===== config.mk =====
export PLATFORM = ihp-sg13g2
export DESIGN_NAME = mem_access_unit
export DESIGN_NICKNAME = d
export VERILOG_FILES = /design/src/rtl/mips_pkg.sv /design/src/rtl/load_align.sv /design/src/rtl/mem_access_unit.sv
export SDC_FILE = /design/constraint.sdc
export NUM_CORES = 1
export LEC_CHECK = 0
export BUFFER_PORTS_ARGS = -buffer_cell sg13g2_buf_4
export CAP_MARGIN = 40
export CORE_AREA = 24 24 172 175
export DETAILED_ROUTE_END_ITERATION = 6
export DIE_AREA = 0 0 196 199
export PLACE_DENSITY_LB_ADDON = 0.25
export SLEW_MARGIN = 15
export SYNTH_ARGS = -nofsm -noshare
export SYNTH_HDL_FRONTEND = slang
export SYNTH_SLANG_ARGS = --single-unit

===== constraint.sdc =====
create_clock -name clk -period 2.25 [get_ports clk]
set_input_delay 0.225 -clock clk [delete_from_list [all_inputs] [get_ports clk]]
set_output_delay 0.225 -clock clk [all_outputs]
set_load 0.1 [all_outputs]

===== src/rtl/mips_pkg.sv =====
// Shared MIPS pipeline definitions: memory size encodings and the
// memory-access FSM state type.
package mips_pkg;

    localparam logic [1:0] SIZE_BYTE = 2'b00;
    localparam logic [1:0] SIZE_HALF = 2'b01;
    localparam logic [1:0] SIZE_WORD = 2'b10;

    typedef enum logic {
        ST_IDLE,
        ST_WAIT
    } state_e;

    // Size 2'b11 is handled as a word.
    function automatic logic is_aligned(
        input logic [1:0] size,
        input logic [1:0] lo
    );
        case (size)
            SIZE_BYTE: is_aligned = 1'b1;
            SIZE_HALF: is_aligned = ~lo[0];
            default:   is_aligned = (lo == 2'b00);
        endcase
    endfunction

endpackage


===== src/rtl/load_align.sv =====
// Load lane selection and sign/zero extension; purely combinational,
// shared by the memory stage and writeback debug logic.
module load_align
    import mips_pkg::*;
(
    input  logic [31:0] rdata,
    input  logic [1:0]  addr,
    input  logic [1:0]  size,
    input  logic        sgn,
    output logic [31:0] result
);

    logic [31:0] byte_sh;
    logic [31:0] half_sh;
    logic [7:0]  byte_v;
    logic [15:0] half_v;

    always_comb begin
        byte_sh = rdata >> {addr, 3'b000};
        half_sh = rdata >> {addr[1], 4'b0000};
        byte_v  = byte_sh[7:0];
        half_v  = half_sh[15:0];
        result  = rdata;
        case (size)
            SIZE_BYTE: result = {{24{sgn & byte_v[7]}}, byte_v};
            SIZE_HALF: result = {{16{sgn & half_v[15]}}, half_v};
            default:   result = rdata;
        endcase
    end

endmodule


===== src/rtl/mem_access_unit.sv =====
// MIPS memory-access stage: drives a req/ack data-memory transaction,
// stalls upstream while busy and reports misalignment and bus timeouts.
module mem_access_unit
    import mips_pkg::*;
#(
    parameter int TIMEOUT = 16,
    parameter int ADDR_W  = 32
) (
    input  logic              clk,
    input  logic              rst_n,
    input  logic              valid_in,
    input  logic              MemRead,
    input  logic              MemWrite,
    input  logic [1:0]        MemSize,
    input  logic              MemSigned,
    input  logic [31:0]       ALUResult,
    input  logic [31:0]       WriteData,
    output logic              stall,
    output logic              mem_req,
    output logic              mem_we,
    output logic [ADDR_W-1:0] mem_addr,
    output logic [3:0]        mem_be,
    output logic [31:0]       mem_wdata,
    input  logic [31:0]       mem_rdata,
    input  logic              mem_ack,
    output logic [31:0]       ReadData,
    output logic              data_valid,
    output logic              misalign,
    output logic              bus_error
);

    localparam logic [7:0] LAST = 8'(TIMEOUT - 1);

    state_e      state;
    state_e      state_n;
    logic [7:0]  cnt;
    logic [1:0]  lane_q;
    logic [1:0]  size_q;
    logic        sgn_q;
    logic        start;
    logic        ok;
    logic        expire;
    logic [3:0]  be;
    logic [31:0] wdata;
    logic [31:0] ext;

    // The completion cycle still shows the finished instruction in
    // EX_MEM; it must not be issued a second time.
    always_comb begin
        start   = valid_in & (MemRead | MemWrite)
                & (state == ST_IDLE)
                & ~data_valid & ~bus_error;
        ok      = is_aligned(MemSize, ALUResult[1:0]);
        expire  = (state == ST_WAIT) & ~mem_ack & (cnt == LAST);
        stall   = (state == ST_WAIT) | (start & ok);
        state_n = state;
        case (state)
            ST_IDLE: if (start && ok) state_n = ST_WAIT;
            ST_WAIT: if (mem_ack || expire) state_n = ST_IDLE;
            default: state_n = ST_IDLE;
        endcase
    end

    always_comb begin
        be    = 4'b1111;
        wdata = WriteData;
        case (MemSize)
            SIZE_BYTE: begin
                be    = 4'b0001 << ALUResult[1:0];
                wdata = {4{WriteData[7:0]}};
            end
            SIZE_HALF: begin
                be    = ALUResult[1] ? 4'b1100 : 4'b0011;
                wdata = {2{WriteData[15:0]}};
            end
            default: ;
        endcase
    end

    load_align u_align (
        .rdata  (mem_rdata),
        .addr   (lane_q),
        .size   (size_q),
        .sgn    (sgn_q),
        .result (ext)
    );

    always_ff @(posedge clk) begin
        if (!rst_n) state <= ST_IDLE;
        else        state <= state_n;
    end

    always_ff @(posedge clk) begin
        if (!rst_n) begin
            mem_req    <= 1'b0;
            mem_we     <= 1'b0;
            mem_addr   <= '0;
            mem_be     <= '0;
            mem_wdata  <= '0;
            ReadData   <= '0;
            data_valid <= 1'b0;
            misalign   <= 1'b0;
            bus_error  <= 1'b0;
            cnt        <= '0;
            lane_q     <= '0;
            size_q     <= '0;
            sgn_q      <= 1'b0;
        end else begin
            data_valid <= 1'b0;
            misalign   <= 1'b0;
            bus_error  <= 1'b0;
            if (start && !ok) begin
                misalign <= 1'b1;
            end else if (start) begin
                mem_req   <= 1'b1;
                mem_we    <= MemWrite & ~MemRead;
                mem_addr  <= ADDR_W'({ALUResult[31:2], 2'b00});
                mem_be    <= be;
                mem_wdata <= wdata;
                cnt       <= '0;
                lane_q    <= ALUResult[1:0];
                size_q    <= MemSize;
                sgn_q     <= MemSigned;
            end else if (state == ST_WAIT) begin
                if (mem_ack) begin
                    mem_req    <= 1'b0;
                    data_valid <= 1'b1;
                    if (!mem_we) ReadData <= ext;
                end else if (expire) begin
                    mem_req   <= 1'b0;
                    ReadData  <= '0;
                    bus_error <= 1'b1;
                end else begin
                    cnt <= cnt + 8'd1;
                end
            end
        end
    end

endmodule

===== ihp-sg13g2_excerpts/config.mk =====
# From ihp-sg13g2/config.mk (excerpt)
# A value set with ?= is a default, which the design's own settings replace.
export DONT_USE_CELLS += \
sg13g2_lgcp_1 \
sg13g2_sighold \
sg13g2_slgcp_1 \
sg13g2_dfrbp_2
export CORE_MARGIN ?= 17.5
export PLACE_DENSITY ?= 0.65
export MIN_ROUTING_LAYER    ?= Metal2
export MAX_ROUTING_LAYER    ?= Metal5

===== ihp-sg13g2_excerpts/tech.lef =====
# From ihp-sg13g2/lef/sg13g2_tech.lef (excerpt)
LAYER Metal2
  TYPE ROUTING ;
  DIRECTION VERTICAL ;
  PITCH 0.48 ;
  WIDTH 0.20 ;
END Metal2
LAYER Metal3
  TYPE ROUTING ;
  DIRECTION HORIZONTAL ;
  PITCH 0.42 ;
  WIDTH 0.20 ;
END Metal3
LAYER Metal4
  TYPE ROUTING ;
  DIRECTION VERTICAL ;
  PITCH 0.48 ;
  WIDTH 0.20 ;
END Metal4
LAYER Metal5
  TYPE ROUTING ;
  DIRECTION HORIZONTAL ;
  PITCH 0.42 ;
  WIDTH 0.20 ;
END Metal5
# From ihp-sg13g2/lef/sg13g2_stdcell.lef (excerpt)
SITE CoreSite
  CLASS CORE ;
  SIZE 0.48 BY 3.78 ;
END CoreSite

===== ihp-sg13g2_excerpts/setRC.tcl =====
# From ihp-sg13g2/setRC.tcl (excerpt)
# kohm/um and pF/um, for estimates until the routed wires are extracted.
set_layer_rc -layer Metal2 -resistance 2.53519E-03 -capacitance 1.69121E-04
set_layer_rc -layer Metal3 -resistance 1.54329E-03 -capacitance 1.82832E-04
set_layer_rc -layer Metal4 -resistance 6.31424E-04 -capacitance 1.66454E-04
set_layer_rc -layer Metal5 -resistance 6.84051E-04 -capacitance 8.57431E-05
set_wire_rc -signal -resistance 2.07259E-03 -capacitance 1.73072E-04
set_wire_rc -clock -resistance 2.48603E-03 -capacitance 1.44812E-04

===== ihp-sg13g2_excerpts/cells.lib =====
/* Parts of the Liberty data used for synthesis and timing (excerpt, values as in the source). It
   holds, for a selection of cell families, the type with the most total area after synthesis (run
   1). It also covers part of the worst setup path after synthesis (run 1). Delay tables are given
   for some arcs of that path, cut to the rows and columns near its slews and loads. Where several
   tables fit an arc's edges, the slowest sets its delay; tables that set no delay on this path are
   left out. Further tables are examples, with their first few index points only. Other cells,
   attributes and tables are omitted. */
/* ihp-sg13g2/lib/sg13g2_stdcell_typ_1p20V_25C.lib */
library (sg13g2_stdcell_typ_1p20V_25C) {
  delay_model : table_lookup;
  capacitive_load_unit (1,pf);
  leakage_power_unit : "1pW";
  time_unit : "1ns";
  voltage_unit : "1V";
  input_threshold_pct_fall : 50;
  input_threshold_pct_rise : 50;
  nom_temperature : 25;
  nom_voltage : 1.2;
  output_threshold_pct_fall : 50;
  output_threshold_pct_rise : 50;
  slew_lower_threshold_pct_fall : 20;
  slew_lower_threshold_pct_rise : 20;
  slew_upper_threshold_pct_fall : 80;
  slew_upper_threshold_pct_rise : 80;
  operating_conditions (sg13g2_stdcell_typ_1p20V_25C) {
    process : 1;
    temperature : 25;
    voltage : 1.2;
  }
  power_lut_template (POWER_7x7ds1) {
    variable_1 : input_transition_time;
    variable_2 : total_output_net_capacitance;
  }
  lu_table_template (TIMING_DELAY_7x7ds1) {
    variable_1 : input_net_transition;
    variable_2 : total_output_net_capacitance;
  }
  power_lut_template (passive_POWER_7x1ds1) {
    variable_1 : input_transition_time;
  }
  cell (sg13g2_a21o_1) {
    area : 12.7008;
    pin (X) {
      direction : "output";
      function : "((A1*A2)+B1)";
      max_capacitance : 0.3;
      timing () {
        related_pin : "A1";
        timing_sense : positive_unate;
        timing_type : combinational;
        when : "!B1";
        cell_rise (TIMING_DELAY_7x7ds1) {
          index_1 ("0.0966, 0.174");
          index_2 ("0.0648, 0.108, 0.18");
          values ( \
            "0.303439, 0.423359, 0.623019", \
            "0.330026, 0.450148, 0.649615" \
          );
        }
      }
    }
    pin (A1) {
      direction : "input";
      capacitance : 0.00271758;
    }
    pin (A2) {
      direction : "input";
      capacitance : 0.00280734;
    }
    pin (B1) {
      direction : "input";
      capacitance : 0.00263163;
    }
  }
  cell (sg13g2_a21oi_1) {
    area : 9.072;
    cell_leakage_power : 114.477;
    pin (Y) {
      direction : "output";
      function : "!((A1*A2)+B1)";
      max_capacitance : 0.3;
    }
    pin (A1) {
      direction : "input";
      capacitance : 0.00301392;
    }
    pin (A2) {
      direction : "input";
      capacitance : 0.00304949;
    }
    pin (B1) {
      direction : "input";
      capacitance : 0.00287829;
    }
  }
  cell (sg13g2_buf_1) {
    area : 7.2576;
    pin (X) {
      direction : "output";
      function : "A";
      max_capacitance : 0.3;
      timing () {
        related_pin : "A";
        timing_sense : positive_unate;
        timing_type : combinational;
        cell_rise (TIMING_DELAY_7x7ds1) {
          index_1 ("0.0186, 0.0966");
          index_2 ("0.0234, 0.039");
          values ( \
            "0.115315, 0.158891", \
            "0.149228, 0.192875" \
          );
        }
      }
    }
    pin (A) {
      direction : "input";
      capacitance : 0.00226339;
    }
  }
  cell (sg13g2_buf_2) {
    area : 9.072;
    pin (X) {
      direction : "output";
      function : "A";
      max_capacitance : 0.6;
      timing () {
        related_pin : "A";
        timing_sense : positive_unate;
        timing_type : combinational;
        cell_rise (TIMING_DELAY_7x7ds1) {
          index_1 ("0.0186, 0.0966, 0.174, 0.3294");
          index_2 ("0.001, 0.0468");
          values ( \
            "0.0560683, 0.126202", \
            "0.0935084, 0.164723", \
            "0.117733, 0.190429", \
            "0.152792, 0.229717" \
          );
        }
      }
    }
    pin (A) {
      direction : "input";
      capacitance : 0.00261926;
    }
  }
  cell (sg13g2_dfrbpq_1) {
    area : 48.9888;
    cell_leakage_power : 510.516;
    pin (Q) {
      direction : "output";
      function : "IQ";
      max_capacitance : 0.3;
      timing () {
        related_pin : "CLK";
        timing_sense : non_unate;
        timing_type : rising_edge;
        cell_fall (TIMING_DELAY_7x7ds1) {
          index_1 ("0.0186, 0.0966, 0.174");
          index_2 ("0.0648, 0.108, 0.18");
          values ( \
            "0.300859, 0.396453, 0.555453", \
            "0.338701, 0.434144, 0.593605", \
            "0.363899, 0.459339, 0.618299" \
          );
        }
      }
    }
    pin (CLK) {
      direction : "input";
      capacitance : 0.00276968;
      internal_power () {
        rise_power (passive_POWER_7x1ds1) {
          index_1 ("0.0186, 0.0966");
          values ( \
            "0.0110468, 0.0106605" \
          );
        }
      }
    }
    pin (D) {
      direction : "input";
      capacitance : 0.00141962;
    }
    pin (RESET_B) {
      direction : "input";
      capacitance : 0.00508666;
    }
    ff (IQ,IQN) {
      clear : "RESET_B'";
      clocked_on : "CLK";
      next_state : "D";
    }
  }
  cell (sg13g2_mux2_1) {
    area : 18.144;
    cell_leakage_power : 246.339;
    pin (X) {
      direction : "output";
      function : "(!S*A0)+(S*A1)";
      max_capacitance : 0.3;
      internal_power () {
        related_pin : "S";
        rise_power (POWER_7x7ds1) {
          index_1 ("0.0186, 0.0966");
          index_2 ("0.001, 0.0234");
          values ( \
            "0.00907677, 0.00945737", \
            "0.00898543, 0.00934673" \
          );
        }
      }
    }
    pin (A0) {
      direction : "input";
      capacitance : 0.00278055;
    }
    pin (A1) {
      direction : "input";
      capacitance : 0.00288461;
    }
    pin (S) {
      direction : "input";
      capacitance : 0.00505031;
    }
  }
  cell (sg13g2_nand2b_1) {
    area : 9.072;
    pin (Y) {
      direction : "output";
      function : "!(!A_N*B)";
      max_capacitance : 0.3;
      timing () {
        related_pin : "A_N";
        timing_sense : positive_unate;
        timing_type : combinational;
        cell_fall (TIMING_DELAY_7x7ds1) {
          index_1 ("0.174, 0.3294");
          index_2 ("0.001, 0.0234, 0.039");
          values ( \
            "0.11484, 0.211766, 0.276001", \
            "0.142651, 0.240671, 0.305152" \
          );
        }
      }
    }
    pin (A_N) {
      direction : "input";
      capacitance : 0.00224218;
    }
    pin (B) {
      direction : "input";
      capacitance : 0.00302537;
    }
  }
  cell (sg13g2_nand3_1) {
    area : 9.072;
    cell_leakage_power : 87.1848;
    pin (Y) {
      direction : "output";
      function : "!(A*B*C)";
      max_capacitance : 0.3;
    }
    pin (A) {
      direction : "input";
      capacitance : 0.00287977;
    }
    pin (B) {
      direction : "input";
      capacitance : 0.00300949;
    }
    pin (C) {
      direction : "input";
      capacitance : 0.00297917;
    }
  }
  cell (sg13g2_nor4_1) {
    area : 10.8864;
    pin (Y) {
      direction : "output";
      function : "!(A+B+C+D)";
      max_capacitance : 0.3;
      timing () {
        related_pin : "C";
        timing_sense : negative_unate;
        timing_type : combinational;
        cell_rise (TIMING_DELAY_7x7ds1) {
          index_1 ("0.0186, 0.0966");
          index_2 ("0.001, 0.0234, 0.039");
          values ( \
            "0.0976314, 0.364548, 0.54786", \
            "0.121566, 0.390387, 0.574334" \
          );
        }
      }
    }
    pin (A) {
      direction : "input";
      capacitance : 0.00298675;
    }
    pin (B) {
      direction : "input";
      capacitance : 0.003003;
    }
    pin (C) {
      direction : "input";
      capacitance : 0.00297233;
    }
    pin (D) {
      direction : "input";
      capacitance : 0.00283259;
    }
  }
}

==> The excerpt's cells in the synthesized netlist (run 1) <==
{ "synth_cell_usage": {"columns": ["cell", "n", "total_area_um2"], "rows": [
  ["dfrbpq_1", 117, 5731.7],
  ["mux2_1", 59, 1070.5],
  ["nand3_1", 99, 898.1],
  ["a21oi_1", 90, 816.5],
  ["buf_1", 42, 304.8],
  ["buf_2", 31, 281.2],
  ["nand2b_1", 13, 117.9],
  ["nor4_1", 5, 54.4],
  ["a21o_1", 2, 25.4],
  ["types not in the excerpt (24)", 253, 2440.4],
  ["total", 711, 11741.0]
]} }

==> Cell delays on the worst setup path before layout (run 1) <==
No wires, ideal clock.
{ "synth_launch": {"kind": "reg-to-output", "launch_clock_arrival_ns": 0.0000} }
{ "synth_path_arcs": {"columns": ["cell", "arc", "edges", "input_slew_ns", "load_pF", "arc_delay_ns", "t_out_ns"], "rows": [
  ["dfrbpq_1", "CLK to Q", "rise to fall", 0.0000, 0.1022, 0.3746, 0.3746],
  ["nand2b_1", "A_N to Y", "fall to fall", 0.3139, 0.0054, 0.1590, 0.5336],
  ["nor4_1", "C to Y", "fall to rise", 0.0542, 0.0027, 0.1284, 0.6621],
  ["buf_2", "A to X", "rise to rise", 0.1248, 0.0263, 0.1419, 0.8040],
  ["buf_1", "A to X", "rise to rise", 0.0669, 0.0292, 0.1524, 0.9564],
  ["a21o_1", "A1 to X", "rise to rise", 0.1270, 0.1000, 0.4117, 1.3681]
]} }
{ "synth_capture": {"t_arrival_ns": 1.3681, "required_ns": 2.0250, "slack_ns": 0.6569} }

==> results of run 1 <==
## power by group
| part | internal [W] | total (W) | switching, W |
|---|---|---|---|
| Clock | 0.00212 | 0.00296 | 0.000844 |
| Sequential | 0.00292 | 0.00296 | 0.0000351 |
| Combinational | 0.000287 | 0.000830 | 0.000543 |
| Total | 0.00533 | 0.00675 | 0.00142 |
## state kept, by name, indices dropped and copies added, names as in the netlist, 2 cells and up
signal     flops
ReadData      32
cnt            8
lane_q         2
mem_addr      30
mem_be         4
mem_wdata     32
size_q         2
## cells by family after synthesis
group	Yosys count	share of synthesized area
AO/OA/AOI/OAI	176	0.1385
XOR/XNOR	3	0.003709
buffers and inverters	89	0.06691
flip-flops	117	0.4882
multiplexers	59	0.09118
other	2	0.001236
AND/OR/NAND/NOR	265	0.2103
## path summary, 6_finish.rpt
| check | start | end | cells after the start |
|---|---|---|---|
| worst max-delay path | bus_error | stall | 5 |
| worst min-delay path | ALUResult[7] | mem_addr[7] | 3 |
| worst max register to register | cnt[4] | ReadData[21] | 5 |
| worst min register to register | ReadData[4] | ReadData[4] | 2 |
## critical path, delay by kind of cell (launching register included)
| family | cells | cell delay (ns) |
|---|---|---|
| flops | 1 | 0.19 |
| simple gates | 2 | 0.36 |
| compound gates | 1 | 0.16 |
| buf+inv | 2 | 0.41 |
## per-layer routing
layer	track usage	wire, µm	vias to the layer above
Metal2	0.2690	16390	2871
Metal4	0.002407	1050	2
Metal5	0	9	-
Metal3	0.1581	13220	178
Metal1	-	-	3291
## final cells by class
class,count,area share
tie cells,119,0.05050
clock buffers,49,0.08796
inverters,9,0.002865
repair buffers,299,0.2154
clock inverters,11,0.003501
multi-input cells,503,0.3046
flip-flops and latches,117,0.3352
## through the flow
| stage | hold WS, ns | util | instance area, µm² | std cells | worst slack (ns) |
|---|---|---|---|---|---|
| 6_report | 0.03459 | 0.7846 | 17100 | 1107 | 0.5391 |
| 5_1_grt | 0.01394 | 0.7846 | 17100 | 1107 | 0.4227 |
| 4_1_cts | 0.01354 | 0.7846 | 17100 | 1107 | 0.5122 |
| 3_5_place_dp | 0.2848 | 0.7129 | 15540 | 1047 | 0.5744 |
| 3_3_place_gp | 0.2790 | 0.7129 | 15540 | 1047 | 0.6667 |
| 2_1_floorplan | 0.2944 | - | 12590 | 828 | 0.6569 |
## placed cells by master, fill, tap and decap left out, types with 2 or more instances in the layout
cell / count
nand2b_1: 13
buf_8: 33
nor2_1: 12
a221oi_1: 4
buf_1: 89
nand3b_1: 15
o21ai_1: 80
mux2_1: 59
buf_2: 2
tielo: 2
nand2_1: 21
inv_1: 20
or3_1: 2
tiehi: 117
a21oi_1: 90
xor2_1: 3
and3_1: 5
a21o_1: 2
nor3_1: 39
dfrbpq_1: 117
nand4_1: 4
nand3_1: 99
nor2b_1: 6
nor4_1: 5
buf_4: 208
or2_1: 3
and2_1: 36
buf_16: 16
==> results.yml, run 1 <==
worst_setup_path:
  cp.arrival_ns: 1.49
  cp_slowest_cell: "nor4_1"
  cp.required_ns: 2.03
  ff2ff_setup_slack_ns: 0.66
  crit_path_max_fanout: 8
  startpoint_type: "flop"
  worst_path_largest_cell_delay_ns: 0.25
  endpoint_kind: "output port"
  critical_path_class: "flop to output port"
  worstPathCellList: "nand2b_1 -> nor4_1 -> buf_1 -> a21o_1 -> buf_4"
power_and_ir_drop:
  total_leakage_power_nw: 437.0
  powerDensity_nw_per_um2: 394.7
  ir_worst_vdd_mv: 8.189
  total_power_w: 0.006749
outcome:
  violations: "fanout limit"
  outcome: "finished, violations left"
sta:
  tns_ns: 0
  worst_slew_pin_slew_ns: 0.4097
  drv_fanout: 1
  hold_viol_final: 0
  timing.fmax_mhz: 584.5
  rsz0062_at_grt: "no"
  setup_viol: 0
  skew_ns: 0.005305
  relSlewSlack: 0.8366
  finalCritPeriodShare: 0.7604
  slew_violations: 0
  fin_crit_ns: 1.711
routing:
  drt-pass1-iter-count: 4
  drt_iter0_drc: 408
  postRouteAntennaNets: 0
  wire_per_inst_um: 27.70
  drcViolationCount: 0
  num_vias: 6342
  vias_per_cell: 5.729
  wl_mm: 30.66
global_routing:
  grtUsageTotal: 0.1040
  grt_pass1_wl_mm: 46.02
  antenna_found_initial: 0
  grt_pass1_vias: 6476
  grt_overflow_total: 0
  grt_max_degree: 17
clock_tree:
  cts_made_buffers: 49
  clock_sinks: 117
  ctsHoldBuffers: 0
  cts-root-buf: "buf_8"
  clkTransAtPathRegs_ns: 0.02
  postCtsSetupBuffers: 0
  cts_resized: 0
  clk_path_buf_depth: 3
  cts_tree: "built"
  htreeDepth: 5
  clkLatencyLatePin_ns: 0.37
floorplanning:
  die-height_um: 199
  die_x_um: 196
  initial_core_util: 0.5387
  n_tap_cell: 0
  std_cell_rows: 39
  fp.coreArea_um2: 21790
  ios: 211
  die_area_um2: 39000
final_layout:
  drive_gt1_frac: 0.2367
  nNetsFinal: 1203
  multi_input_area_um2: 5209
  area_growth_pct: 45.65
  num_antenna_cells: 0
  fillers: 924
  seq_area_um2: 5732
synth:
  synth_area_leaders: "dfrbpq_1 49%, mux2_1 9.1%, nand3_1 7.6%, a21oi_1 7.0%, o21ai_1 6.2%"
  synth_ff_type: "dfrbpq_1"
  yosysSeqAreaShare: 0.4882
  yosysTopAreaCellShare: 0.4882
  synthesis.instances: 711
  synth_most_common_cell: "dfrbpq_1"
  synth.top_cells.by_count: "117 x dfrbpq_1, 99 x nand3_1, 90 x a21oi_1"
  ys_types: 33
  yosysWarnings: 1
  synth_top_cell_by_area: "dfrbpq_1"
  ys_seq_elements: 117
  avgSynthCellArea_um2: 16.51
  synth_area_um2: 11740
placement:
  globalplace.congestion: 0.5938
  io_buffers: 208
  dp.final_hpwl_mm: 24.95
hold_path:
  min_path_type: "primary input to flop"
job:
  max_cap_violations: 0
No activity file was read; power rests on OpenSTA's default activity.
==> run 2: changes to the inputs <==
Settings changed: CORE_AREA 24 24 172 175 to 24 24 174 177, DIE_AREA 0 0 196 199 to 0 0 198 201.
Clock period 2.25 ns to 1.6 ns, I/O delays scaled along.
==> results.yml, run 2 (synthesis gave the netlist of run 1 again) <==
clock_tree:
  cts_made_buffers: 49
  htreeDepth: 5
  clkLatencyLatePin_ns: 0.38
  clock_sinks: 117
  cts-root-buf: "buf_8"
  clkTransAtPathRegs_ns: 0.02
  clk_path_buf_depth: 3
  postCtsSetupBuffers: 0
  cts_tree: "built"
placement:
  globalplace.congestion: 0.5945
  placed_cell_area_um2: 15700
  placed_cells: 1057
  dp.final_hpwl_mm: 25.05
  io_buffers: 208
worst_setup_path:
  startpoint_type: "primary input"
  endpoint_kind: "output port"
  cp.arrival_ns: 1.33
  ff2ff_path_depth: 6
  critPathTopFamily: "buffers and inverters"
  worst_path_largest_cell_delay_ns: 0.38
  worstPathCellList: "dlygate4sd3_1 -> buf_4 -> nor2_1 -> nor4_2 -> a21o_1 -> buf_4"
  worst-path-stages: 6
  critPathBufInv: 3
  crit_path_max_fanout: 6
  critical_path_class: "primary input to output port"
  cp_slowest_cell: "dlygate4sd3_1"
  crit_top_cell: "buf_4"
  cp.required_ns: 1.44
routing:
  drt-pass1-iter-count: 4
  drcViolationCount: 0
  wl_mm: 35.99
  wire_per_inst_um: 31.05
  num_vias: 7026
  postRouteAntennaNets: 0
  drt_iter0_drc: 532
  vias_per_cell: 6.062
floorplanning:
  initial_core_util: 0.5318
  std_cell_rows: 39
  die_x_um: 198
  fp.coreArea_um2: 22080
  ios: 211
  die-height_um: 201
  n_tap_cell: 0
  die_area_um2: 39800
sta:
  finalCritPeriodShare: 0.9298
  hold_viol_final: 0
  whs_ns: 0.02391
  relSlewSlack: 0.8340
  skew_ns: 0.007348
  fin_crit_ns: 1.488
  setup_viol: 0
  worst_slew_pin_slew_ns: 0.4162
  tns_ns: 0
  rsz0062_at_grt: "no"
  drv_fanout: 1
  slew_violations: 0
  timing.fmax_mhz: 672.2
final_layout:
  final_cells: 1159
  largestRegisters: "ReadData x32, mem_wdata x32, mem_addr x30"
  drive_gt1_frac: 0.2364
  area_growth_pct: 52.99
  num_antenna_cells: 0
  stdcell_area_um2: 17960
  final_cell_mix: "208 x buf_4, 117 x dfrbpq_1, 117 x tiehi"
  final_common_cell: "buf_4"
  nNetsFinal: 1255
global_routing:
  grtUsageTotal: 0.1209
  grt_pass1_vias: 7020
  grt_pass1_wl_mm: 53.23
  grt_overflow_total: 0
  grt_max_degree: 17
  antenna_found_initial: 0
power_and_ir_drop:
  total_power_w: 0.009678
  powerDensity_nw_per_um2: 538.8
  ir_worst_vdd_mv: 7.867
  total_leakage_power_nw: 432.0
job:
  max_cap_violations: 0
outcome:
  outcome: "finished, violations left"
  violations: "fanout limit"
hold_path:
  min_path_cells: 3
  min_path_type: "primary input to flop"
[run 2: repair_timing]
item / in CTS / in global routing
hold buffers: 42 / 0
setup endpoints to repair: 1 / 0
gates resized for setup: 1 / 0
endpoints found under the hold margin: 42 / 0
[run 2: power breakdown]
part	switching (W)	internal (W)
registers	0.0000562	0.00411
logic	0.000818	0.000482
clock network	0.00123	0.00298
total	0.00210	0.00757
[run 2: worst register-to-register path, stage delays in order, from the launching register on]
cell,delay [ns]
dfrbpq_1,0.18
nand2b_1,0.11
or4_1,0.31
buf_1,0.19
buf_1,0.19
o21ai_1,0.18
a21oi_1,0.13
[run 2: cell type report]
class                   count  area [µm²]
clock buffers              49        1504
clock inverters            11       59.88
fillers                   823        4115
inverters                   9       48.99
multi-input cells         503        5220
flip-flops and latches    117        5732
tie cells                 119       863.7
repair buffers            351        4534
[run 2: stage by stage]
step           worst slack (ns)    util
2_1_floorplan           0.07193       -
3_3_place_gp             0.2067  0.7112
3_5_place_dp             0.1235  0.7112
4_1_cts                  0.1069  0.8136
5_1_grt                 0.01506  0.8136
6_report                 0.1123  0.8136
[run 2: per-layer routing]
| layer | GRT usage | vias to the layer above | routed length (µm) |
|---|---|---|---|
| Metal5 | 0 | - | 0 |
| Metal4 | 0.009633 | 0 | 2255 |
| Metal3 | 0.1717 | 325 | 14860 |
| Metal2 | 0.3214 | 3307 | 18870 |
| Metal1 | - | 3394 | - |
[run 2: worst paths after layout]
kind / from / to / slack (ns)
setup / recovery: MemWrite / stall / 0.11
setup reg to reg: bus_error / mem_wdata[25] / 0.18
hold / removal: mem_rdata[0] / ReadData[0] / 0.02
hold reg to reg: ReadData[0] / ReadData[0] / 0.29
